===== config.mk =====
export PLATFORM = asap7
export DESIGN_NAME = search_scan_ctrl
export DESIGN_NICKNAME = d
export VERILOG_FILES = /design/src/rtl/search_scan_ctrl.sv
export SDC_FILE = /design/constraint.sdc
export NUM_CORES = 1
export LEC_CHECK = 0
export BUFFER_PORTS_ARGS = -buffer_cell BUFx4_ASAP7_75t_R
export CORE_UTILIZATION = 53
export CORNER = TC
export DETAILED_ROUTE_END_ITERATION = 8
export PLACE_DENSITY = 0.77
export RECOVER_POWER = 25
export SYNTH_ARGS = -nofsm -noshare
export SYNTH_HDL_FRONTEND = slang
export SYNTH_SLANG_ARGS = --single-unit

===== constraint.sdc =====
# times in ps, capacitances in fF
create_clock -name clk -period 340 [get_ports clk]
set_input_delay 68 -clock clk [delete_from_list [all_inputs] [get_ports clk]]
set_output_delay 68 -clock clk [all_outputs]
set_load 2 [all_outputs]

===== src/rtl/search_scan_ctrl.sv =====
// Sequencer for one full-search block-matching pass: loads the current block, streams the
// search window row by row, drains the SAD pipe and tags each valid SAD with its motion vector.
module search_scan_ctrl #(
    parameter int unsigned BLOCK_N    = 16,
    parameter int unsigned SEARCH_P   = 8,
    parameter int unsigned PIPE_DEPTH = 4,
    parameter int unsigned MV_W       = 5
) (
    input  logic            clk,
    input  logic            rst,
    input  logic            start,
    input  logic            turnenable,
    output logic            busy,
    output logic            done,
    output logic [3:0]      ctr_word,
    output logic            mem_en_input,
    output logic            mem_init_mode,
    output logic            cand_valid,
    output logic [MV_W-1:0] mv_x,
    output logic [MV_W-1:0] mv_y
);

    localparam int unsigned RowLen = BLOCK_N + 2 * SEARCH_P - 1;
    // Column counter also drives ctr_word[3:0], so it is never narrower than 4 bits.
    localparam int unsigned ColW = ($clog2(RowLen) > 4) ? $clog2(RowLen) : 4;
    localparam int unsigned VyW  = ($clog2(2 * SEARCH_P) > 1) ? $clog2(2 * SEARCH_P) : 1;
    localparam int unsigned FlW  = ($clog2(PIPE_DEPTH) > 1) ? $clog2(PIPE_DEPTH) : 1;

    localparam logic [ColW-1:0] IcntLast  = ColW'(BLOCK_N - 1);
    localparam logic [ColW-1:0] ColLast   = ColW'(RowLen - 1);
    localparam logic [ColW-1:0] ColCand0  = ColW'(BLOCK_N - 1);
    localparam logic [VyW-1:0]  VyLast    = VyW'(2 * SEARCH_P - 1);
    localparam logic [FlW-1:0]  FlushLast = FlW'(PIPE_DEPTH - 1);

    typedef enum logic [2:0] {StIdle, StInit, StScan, StFlush, StDone} state_e;

    state_e          state_q, state_d;
    logic [ColW-1:0] icnt_q, icnt_d;
    logic [ColW-1:0] col_q, col_d;
    logic [VyW-1:0]  vy_q, vy_d;
    logic [FlW-1:0]  fcnt_q, fcnt_d;

    logic            advance;
    logic            busy_d, done_d, en_d, init_d, cand_d;
    logic [3:0]      ctr_d;
    logic [MV_W-1:0] mvx_d, mvy_d;

    // IDLE always listens for start; every other state freezes while turnenable is low.
    assign advance = (state_q == StIdle) || turnenable;

    always_comb begin
        state_d = state_q;
        icnt_d  = icnt_q;
        col_d   = col_q;
        vy_d    = vy_q;
        fcnt_d  = fcnt_q;
        if (advance) begin
            case (state_q)
                StIdle: begin
                    if (start) begin
                        state_d = StInit;
                        icnt_d  = '0;
                    end
                end
                StInit: begin
                    if (icnt_q == IcntLast) begin
                        state_d = StScan;
                        icnt_d  = '0;
                        col_d   = '0;
                        vy_d    = '0;
                    end else begin
                        icnt_d = icnt_q + ColW'(1);
                    end
                end
                StScan: begin
                    if (col_q == ColLast) begin
                        col_d = '0;
                        if (vy_q == VyLast) begin
                            state_d = StFlush;
                            vy_d    = '0;
                            fcnt_d  = '0;
                        end else begin
                            vy_d = vy_q + VyW'(1);
                        end
                    end else begin
                        col_d = col_q + ColW'(1);
                    end
                end
                StFlush: begin
                    if (fcnt_q == FlushLast) begin
                        state_d = StDone;
                        fcnt_d  = '0;
                    end else begin
                        fcnt_d = fcnt_q + FlW'(1);
                    end
                end
                StDone:  state_d = StIdle;
                default: state_d = StIdle;
            endcase
        end
    end

    // Outputs are computed from the next state so they line up with the state register.
    always_comb begin
        busy_d = busy;
        init_d = mem_init_mode;
        ctr_d  = ctr_word;
        en_d   = 1'b0;
        cand_d = 1'b0;
        done_d = 1'b0;
        mvx_d  = mv_x;
        mvy_d  = mv_y;
        if (advance) begin
            busy_d = (state_d != StIdle);
            init_d = (state_d == StInit);
            done_d = (state_d == StDone);
            ctr_d  = 4'd0;
            case (state_d)
                StInit: begin
                    en_d  = 1'b1;
                    ctr_d = icnt_d[3:0];
                end
                StScan: begin
                    en_d  = 1'b1;
                    ctr_d = col_d[3:0];
                    if (col_d >= ColCand0) begin
                        cand_d = 1'b1;
                        mvx_d  = MV_W'(int'(col_d) - int'(BLOCK_N) + 1 - int'(SEARCH_P));
                        mvy_d  = MV_W'(int'(vy_d) - int'(SEARCH_P));
                    end
                end
                default: ;
            endcase
        end
    end

    always_ff @(posedge clk) begin
        if (rst) begin
            state_q       <= StIdle;
            icnt_q        <= '0;
            col_q         <= '0;
            vy_q          <= '0;
            fcnt_q        <= '0;
            busy          <= 1'b0;
            done          <= 1'b0;
            ctr_word      <= 4'd0;
            mem_en_input  <= 1'b0;
            mem_init_mode <= 1'b0;
            cand_valid    <= 1'b0;
            mv_x          <= '0;
            mv_y          <= '0;
        end else begin
            state_q       <= state_d;
            icnt_q        <= icnt_d;
            col_q         <= col_d;
            vy_q          <= vy_d;
            fcnt_q        <= fcnt_d;
            busy          <= busy_d;
            done          <= done_d;
            ctr_word      <= ctr_d;
            mem_en_input  <= en_d;
            mem_init_mode <= init_d;
            cand_valid    <= cand_d;
            mv_x          <= mvx_d;
            mv_y          <= mvy_d;
        end
    end

endmodule


# Word level (Yosys, flattened, before mapping)
# Cells that the tools add are included.
classes:
  n_eq_ne: 13
  reduce_logical: 11
  n_mux: 27
  n_addsub: 8
  order_cmp: 1
  n_bitwise: 2
ops:
  columns: ["op", "n"]
  rows:
  - ["5-bit 2-to-1 mux", 5]
  - ["4-bit 2-to-1 mux", 5]
  - ["5-bit case mux with 2 select lines", 2]
  - ["3-bit 2-to-1 mux", 6]
  - ["4-bit case mux with 2 select lines", 2]
  - ["3-bit case mux with 4 select lines", 1]
  - ["5-bit by 1-bit adder with 5-bit output, second input constant", 2]
  - ["5-bit subtractor, second input constant", 2]
  - ["3-bit by 2-bit equality test with 1-bit output, second input constant", 3]
  - ["3-bit by 1-bit equality test with 1-bit output, second input constant", 2]
  - ["2-bit 2-to-1 mux", 3]
  - ["2-bit inequality test, second input constant", 3]
  - ["3-bit AND reduction", 2]
  - ["5-bit by 2-bit adder with 5-bit output, second input constant", 1]
  - ["5-bit by 4-bit equality test with 1-bit output, second input constant", 1]
  - ["5-bit equality test, second input constant", 1]
  - ["5-bit by 4-bit >= comparator with 1-bit output, second input constant", 1]
  - ["4-bit by 4-bit subtractor with 5-bit output, second input constant", 1]
  - ["4-bit by 1-bit adder with 4-bit output, second input constant", 1]
  - ["4-bit equality test, second input constant", 1]
  - ["2-bit case mux with 2 select lines", 1]
  - ["4-bit AND reduction", 1]
  - ["2-bit nonzero test", 2]
  - ["2-bit OR reduction", 2]
  - ["other kinds (9)", 11]
totals:
  regBits: 38
  inputBits: 4
  out_inout_bits: 19

# Longest topological paths before layout
# Gate-level depths: netlist of the first run.
logic_depth:
  depth_word: 8
  depth_mapped: 10

# Worst setup path after synthesis of the first run
# No wires, ideal clock.
synth_timing:
  path_type: "reg-to-reg"
  start: "register icnt_q[1]"
  end: "register mv_x[2]"
  arrival_time_ps: 345.8
  stages_incl_launch_ff: 9
  setup_time_ps: 21.2
  setup_slack_ps: -27.0
  required_ps: 318.8
  cell_sequence: "DFFHQNx1 -> OR3x2 -> OR5x1 -> AOI21x1 -> OA21x2 -> BUFx6f -> XNOR2x2 -> OR4x2 -> OAI21x1"
synth_via:
  elab_chain_len: 7
  word_cells_on_any_way: 13
synth_rtl:
  columns: ["element", "line_no", "text"]
  rows:
  - ["start, declared", "38", "logic [ColW-1:0] icnt_q, icnt_d;"]
  - ["start signal, assigned", "154", "icnt_q <= icnt_d;"]
  - ["5-bit by 4-bit equality test with 1-bit output (*)", "66", "if (icnt_q == IcntLast) begin"]
  - ["5-bit 2-to-1 mux", "66", null]
  - ["5-bit case mux with 2 select lines", "58", "case (state_q)"]
  - ["5-bit 2-to-1 mux", "57", "if (advance) begin"]
  - ["5-bit subtractor", "128", "mvx_d = MV_W'(int'(col_d) - int'(BLOCK_N) + 1 - int'(SEARCH_P));"]
  - ["5-bit by 2-bit adder with 5-bit output", "128", null]
  - ["5-bit subtractor", "128", null]
  - ["end signal, assigned", "164", "mv_x <= mvx_d;"]
  - ["end, declared", "19", "output logic [MV_W-1:0] mv_x,"]
# Mark *: on every way between the ends. The rest lies on a longest branch, timed or not.
# A chain may end at the register's enable or synchronous reset.

# Worst setup path in the final report of the first run
layout_timing:
  start: "register icnt_q[2]"
  end: "register mv_x[2]"
# The elaborated chain is that of the path after synthesis.

==> flow_summary_export.csv, run 1 <==
group,metric,value,unit
detailed_routing,dr_wl_m4,41,um
detailed_routing,wl_per_cell,1.559,um
global_routing,grt_max_degree,19,
clock_tree,cts_sinks,37,
logic_synthesis,syn_inst,256,
sta,setup_viol,0,
worst_setup_path,arrival,376,ps
sta,hold_viol,0,
global_routing,grt.overflow.total,0,
finish,drive_gt1_frac,0.4397,
clock_tree,cts_root_buf,"BUFx2",
worst_setup_path,r2r_slack,4,ps
power,intPower,0.1998,mW
floorplanning,die_h,9.687,um
finish,diodes,0,
placed_design,pre_cts_ws,-0.9466,ps
sta,skew,5.417,ps
sta,final.min_clock_period,336.1,ps
power,power_frac_comb,0.155,
floorplanning,rows,28,
worst_setup_path,cp.required,380,ps
detailed_routing,viasPerCell,6.364,
hold_path,holdPathEnd,"fcnt_q[1]$_SDFFE_PP0P_",
clock_tree,h-tree-depth,2,
hold_path,worst_hold_startpoint,"rst",
floorplanning,die_width,9.687,um
detailed_routing,first_iter_violations,31,
sta,setup_ws,3.882,ps
worst_setup_path,r2r_start,"icnt_q[2]$_SDFF_PP0_",
logic_synthesis,ys_ff_latch,37,
worst_setup_path,rr_worst_depth,7,
global_routing,grt_pass1_vias,2224,
placed_design,dp_cells,354,
hold_path,min_path_type,"in2reg",
finish,fin_nets,310,
hold_path,min_path_cells,2,
detailed_routing,drtPass1Iterations,3,
worst_setup_path,end_kind,"flip-flop",
floorplanning,start_util,0.5441,
placed_design,globalplace.congestion,0.5174,
power,seq_power_share,0.491,
logic_synthesis,synth_cell_type_count,39,
run,maxCapViolCount,0,
detailed_routing,vias,2310,
sta,rsz0062_at_grt,"yes",
logic_synthesis,synth_area,31.32,um^2
detailed_routing,drc,0,
finish,fin_cells,363,
worst_setup_path,critical_path_class,"reg2reg",
detailed_routing,m2_length,221,um
power,p_sw,0.07133,mW
outcome,status,"finished, final reports clean",
detailed_routing,final_antenna_net_count,0,
clock_tree,cts_max_path_buffers,2,
placed_design,hpwlAfterDp,450.6,um
sta,fmax,2975,MHz
sta,worstMarginPinSlew,70.68,ps
worst_setup_path,start_kind,"flip-flop",
power,power.density,7117,nW/um^2
power,swShare,0.2630,
sta,slew_headroom,0.7791,
detailed_routing,route.m3.wl,286,um
clock_tree,cts-buffers-inserted,5,
placed_design,io_buffer_count,22,
logic_synthesis,ys_warn_count,1,
floorplanning,ioPinCount,23,
sta,slew_violations,0,
logic_synthesis,synth_area_per_cell,0.1223,um^2
clock_tree,clock_latency,55,ps
global_routing,grt_util_all_layers,0.08056,
sta,post-route-period-util,0.9886,
logic_synthesis,synth_nets,260,
global_routing,grt_pass1_wl,951,um
power,p_leak,41.14,nW
clock_tree,tritoncts,"built",
power,irDropWorstVdd,2.064,mV
floorplanning,coreArea,57.56,um^2
power,pwr-share-clk,0.353,
logic_synthesis,yosysSeqAreaShare,0.3445,
worst_setup_path,critPathMaxFanout,5,
worst_setup_path,reg2reg_to,"mv_x[2]$_SDFFE_PP0P_",
floorplanning,die_area,93.84,um^2
finish,area_delta_synth_final,21.65,%
detailed_routing,wl,566,um
clock_tree,clkTransAtPathRegs,40,ps
## power by group through the flow
stage	Clock (mW)	Sequential [mW]	Combinational (mW)
after CTS	0.0963	0.133	0.0420
after global routing	0.101	0.133	0.0441
final	0.0957	0.133	0.0422
after global placement	0	0.139	0.0417
after detailed placement	0	0.139	0.0418
after floorplan	0	0.139	0.0310
## worst max-delay path by stage
stage | start | to | slack (ps) | cells past startpoint
2_1_floorplan | icnt_q[1]$_SDFF_PP0_ | mv_x[2]$_SDFFE_PP0P_ | -21 | 8
3_3_place_gp | turnenable | mv_x[0]$_SDFFE_PP0P_ | 2 | 8
3_5_place_dp | turnenable | mv_x[0]$_SDFFE_PP0P_ | -0.9 | 8
4_1_cts | icnt_q[2]$_SDFF_PP0_ | mv_x[2]$_SDFFE_PP0P_ | 3 | 7
5_1_grt | icnt_q[2]$_SDFF_PP0_ | mv_x[2]$_SDFFE_PP0P_ | -4 | 7
6_report | icnt_q[2]$_SDFF_PP0_ | mv_x[2]$_SDFFE_PP0P_ | 4 | 7
## what timing repair did
item                                    CTS  global route
setup buffers                             0             1
gates resized for setup                   0             3
endpoints found under the setup margin    0             7
hold buffers                              0             0
## Yosys cell counts (all sizes together)
library cell	n	area, um^2
OR5	3	0.3645
OA21	19	1.939
INV	37	1.618
AND3	3	0.2624
OA222	1	0.1750
AND2	16	1.400
DFFHQN	37	10.79
AO22	1	0.1458
OA31	2	0.4374
BUF	14	1.341
OR3	17	1.502
NAND2	7	0.6124
XNOR2	2	0.3208
AO32	4	0.4666
AOI21	4	0.4666
AND4	3	0.3208
AO221	1	0.1604
AO31	1	0.2333
NAND3	2	0.3208
OA22	1	0.1458
AO21	13	1.166
AO222	1	0.1750
AOI211	2	0.3499
OR4	8	0.8602
OAI22	1	0.1458
OAI21	12	1.400
OR2	8	0.6998
AOI221	1	0.2041
NOR2	29	2.595
OA211	6	0.6998
## critical path: stages (launching register included)
cell and delay, ps:
DFFHQNx1 67, OR3x2 42, OR5x1 59, AOI21x1 29, AO22x2 34, XNOR2x2 37, OR4x2 44, OAI21x1 9
## cell type report
class | count | area, um^2
Clock buffer | 6 | 0.8019
Multi-Input combinational cell | 168 | 17.67
Clock inverter | 2 | 0.1750
Fill cell | 321 | 19.46
Tap cell | 56 | 1.633
Timing Repair Buffer | 57 | 5.395
Sequential cell | 37 | 10.80
Inverter | 37 | 1.618
## sequential cells by signal, indices dropped and copies added (netlist names)
name / cells
ctr_word: 4
busy: 1
vy_q: 4
mv_y: 4
state_q: 3
icnt_q: 5
col_q: 5
mem_init_mode: 1
fcnt_q: 2
mv_x: 5
cand_valid: 1
done: 1
mem_en_input: 1
## metal layers
| layer | vias up | global-route usage | part of all wire |
|---|---|---|---|
| M7 | - | 0 | 0 |
| M6 | 0 | 0 | 0 |
| M5 | 0 | 0.02442 | 0.028 |
| M4 | 16 | 0.02252 | 0.072 |
| M3 | 91 | 0.1678 | 0.51 |
| M2 | 1232 | 0.1749 | 0.39 |
| M1 | 971 | - | - |
## metrics by stage
step	power, mW	setup TNS, ps	utilization	area (um^2)	hold WS [ps]
after floorplan	0.1700	-106.4	-	31.33	52.39
after global placement	0.1808	0	0.6411	36.90	53.61
after detailed placement	0.1810	-0.9466	0.6411	36.90	54.57
after CTS	0.2714	0	0.6581	37.88	43.32
after global routing	0.2782	-4.903	0.6619	38.10	43.01
final	0.2712	0	0.6619	38.10	44.14
## layout by cell type (no fill, tap or decap), drive strengths merged, types with 3 or more instances in the layout
master / instances
AND3: 3
OA21: 19
AO32: 4
NOR2: 29
OA211: 6
OR4: 8
AOI21: 4
AO21: 13
DFFHQN: 37
OR2: 8
AND2: 16
OR5: 3
AND4: 3
OR3: 17
INV: 39
NAND2: 7
BUF: 63
OAI21: 12
## kinds of logic (layout without fill, tap and decap cells)
kind of cell	after synthesis	in the layout	share of synthesized area
simple gates	96	96	0.2854
buf+inv	51	102	0.09451
flops	37	37	0.3445
compound gates	70	70	0.2654
xor+xnor	2	2	0.01024
Note: power is estimated with default switching activity, not from simulation.
==> inputs of run 2 (changes only) <==
--- a/config.mk
+++ b/config.mk
@@ -6,10 +6,10 @@
 export NUM_CORES = 1
 export LEC_CHECK = 0
 export BUFFER_PORTS_ARGS = -buffer_cell BUFx4_ASAP7_75t_R
-export CORE_UTILIZATION = 53
+export CORE_UTILIZATION = 59
 export CORNER = TC
 export DETAILED_ROUTE_END_ITERATION = 8
-export PLACE_DENSITY = 0.77
+export PLACE_DENSITY = 0.81
 export RECOVER_POWER = 25
 export SYNTH_ARGS = -nofsm -noshare
 export SYNTH_HDL_FRONTEND = slang
==> constraint.sdc (replaced) <==
# times in ps, capacitances in fF
create_clock -name clk -period 370 [get_ports clk]
set_input_delay 74 -clock clk [delete_from_list [all_inputs] [get_ports clk]]
set_output_delay 74 -clock clk [all_outputs]
set_load 2 [all_outputs]
==> run 2 against run 1 <==
Against the previous run:
- flip-flop and latch count did not move
- combinational power shrank 12%
- global-route usage is 0.16 points higher
- die area decreased by 8.1%
- critical path type unchanged
- critical path depth is 1 higher
- non-clock buffer count decreased by 19
- power shrank 9.0%
- register-to-register slack improved by 8 ps
- hold slack improved by 3.0 ps
- clock-buffer cell count unchanged
- clock skew about the same
==> flow_summary_export.csv, run 2 (same netlist as run 1, synthesis figures left out) <==
group,metric,value,unit
run,maxCapViolCount,0,
power,power,0.2469,mW
global_routing,grt_pass1_wl,923,um
global_routing,grt_util_all_layers,0.08219,
placed_design,hpwlAfterDp,437.2,um
placed_design,dp_cells,332,
detailed_routing,final_antenna_net_count,0,
detailed_routing,vias,2274,
sta,post-route-period-util,0.9686,
finish,diodes,0,
clock_tree,tritoncts,"built",
sta,slew_violations,0,
power,power.density,6838,nW/um^2
global_routing,grt_pass1_vias,2080,
detailed_routing,viasPerCell,6.688,
outcome,status,"finished, final reports clean",
sta,rsz0062_at_grt,"no",
detailed_routing,wl,562,um
detailed_routing,drtPass1Iterations,3,
detailed_routing,first_iter_violations,54,
clock_tree,cts-resized-gates,0,
floorplanning,die_h,9.285,um
worst_setup_path,end_kind,"flip-flop",
clock_tree,cts_max_path_buffers,2,
detailed_routing,wl_per_cell,1.653,um
clock_tree,clkTransAtPathRegs,40,ps
power,p_leak,36.96,nW
sta,worstMarginPinSlew,62.53,ps
clock_tree,h-tree-depth,2,
placed_design,io_buffer_count,22,
floorplanning,rows,26,
sta,fmax,2790,MHz
floorplanning,ioPinCount,23,
finish,fin_cells,340,
clock_tree,post_cts_hold_buffer_count,0,
placed_design,globalplace.congestion,0.5117,
placed_design,pre_cts_ws,9.901,ps
floorplanning,die_width,9.285,um
worst_setup_path,critical_path_class,"reg2reg",
finish,multi_input_area,17.57,um^2
hold_path,min_path_type,"in2reg",
sta,setup_viol,0,
sta,final.min_clock_period,358.4,ps
global_routing,grt.overflow.total,0,
clock_tree,cts_sinks,37,
finish,fin_nets,291,
power,irDropWorstVdd,1.545,mV
floorplanning,start_util,0.6165,
floorplanning,die_area,86.21,um^2
finish,seqCellArea,10.80,um^2
worst_setup_path,start_kind,"flip-flop",
worst_setup_path,cp.required,414,ps
finish,top_regs,"col_q: 5 flops, icnt_q: 5 flops, mv_x: 5 flops",
sta,hold_viol,0,
finish,fill_cells,288,
detailed_routing,drc,0,
clock_tree,cts-buffers-inserted,5,
finish,mostFrequentLayoutCells,"37 x INVx1, 36 x DFFHQNx1, 28 x NOR2x1",
clock_tree,clock_latency,55,ps
global_routing,grt_max_degree,15,
sta,slew_headroom,0.8046,
finish,final_common_cell,"INVx1",
finish,drive_gt1_frac,0.3993,
worst_setup_path,arrival,402,ps
floorplanning,coreArea,50.80,um^2
clock_tree,cts_root_buf,"BUFx2",
sta,skew,5.413,ps
worst_setup_path,critPathMaxFanout,6,
sta,setup_ws,11.61,ps
finish,area_delta_synth_final,15.27,%
sta,fin_setup_tns,0,ps
clock_tree,cts_setup_buffers,0,
## run 2: changes by cell type in the layout (fill, tap and decap cells not counted), sizes merged
cell,before,now
BUF,63,44
## run 2: path summary, 6_finish.rpt
check        depth (start not counted)                     end  slack [ps]              startpoint
max                                  8    mv_y[1]$_SDFFE_PP0P_          12    icnt_q[2]$_SDFF_PP0_
min                                  2      vy_q[3]$_SDFF_PP0_          47                     rst
max reg2reg                          8    mv_y[1]$_SDFFE_PP0P_          12    icnt_q[2]$_SDFF_PP0_
min reg2reg                          1  icnt_q[4]$_SDFFE_PP0P_          54  icnt_q[4]$_SDFFE_PP0P_
## run 2: where the power goes
group          internal [mW]  switching, mW  leakage [nW]  total (mW)
clock                 0.0434         0.0443          1.26      0.0877
sequential             0.121        0.00103          8.18       0.122
combinational         0.0172         0.0198          27.5      0.0371
total                  0.182         0.0652          37.0       0.247
## run 2: area by class of cell
type,instances,area share
multi-input cells,168,0.4867
flip-flops and latches,37,0.2993
repair buffers,38,0.1002
inverters,37,0.04483
well taps,52,0.04200
clock buffers,6,0.02221
clock inverters,2,0.004847
## run 2: metal layers
layer / up-vias / routed length (um) / global-route usage
M1: 933 / - / -
M2: 1208 / 201 / 0.1803
M3: 115 / 289 / 0.1687
M4: 18 / 54 / 0.02408
M5: 0 / 15 / 0.02465
M6: 0 / 0 / 0
M7: - / 0 / 0
## run 2: metrics by stage
| stage | util | hold slack, ps | instance area (um^2) |
|---|---|---|---|
| 2_1_floorplan | - | 52.39 | 31.32 |
| 3_3_place_gp | 0.6917 | 53.82 | 35.14 |
| 3_5_place_dp | 0.6917 | 54.85 | 35.14 |
| 4_1_cts | 0.7110 | 47.65 | 36.11 |
| 5_1_grt | 0.7107 | 46.98 | 36.10 |
| 6_report | 0.7107 | 47.19 | 36.10 |
## run 2: critical path, cell delays in order (launching register included)
cell	delay (ps)
DFFHQNx1	66
OR3x2	47
OR5x1	63
AO221x2	43
OAI21x1	21
OA31x2	37
BUFx3	25
OA211x2	28
AO21x2	16
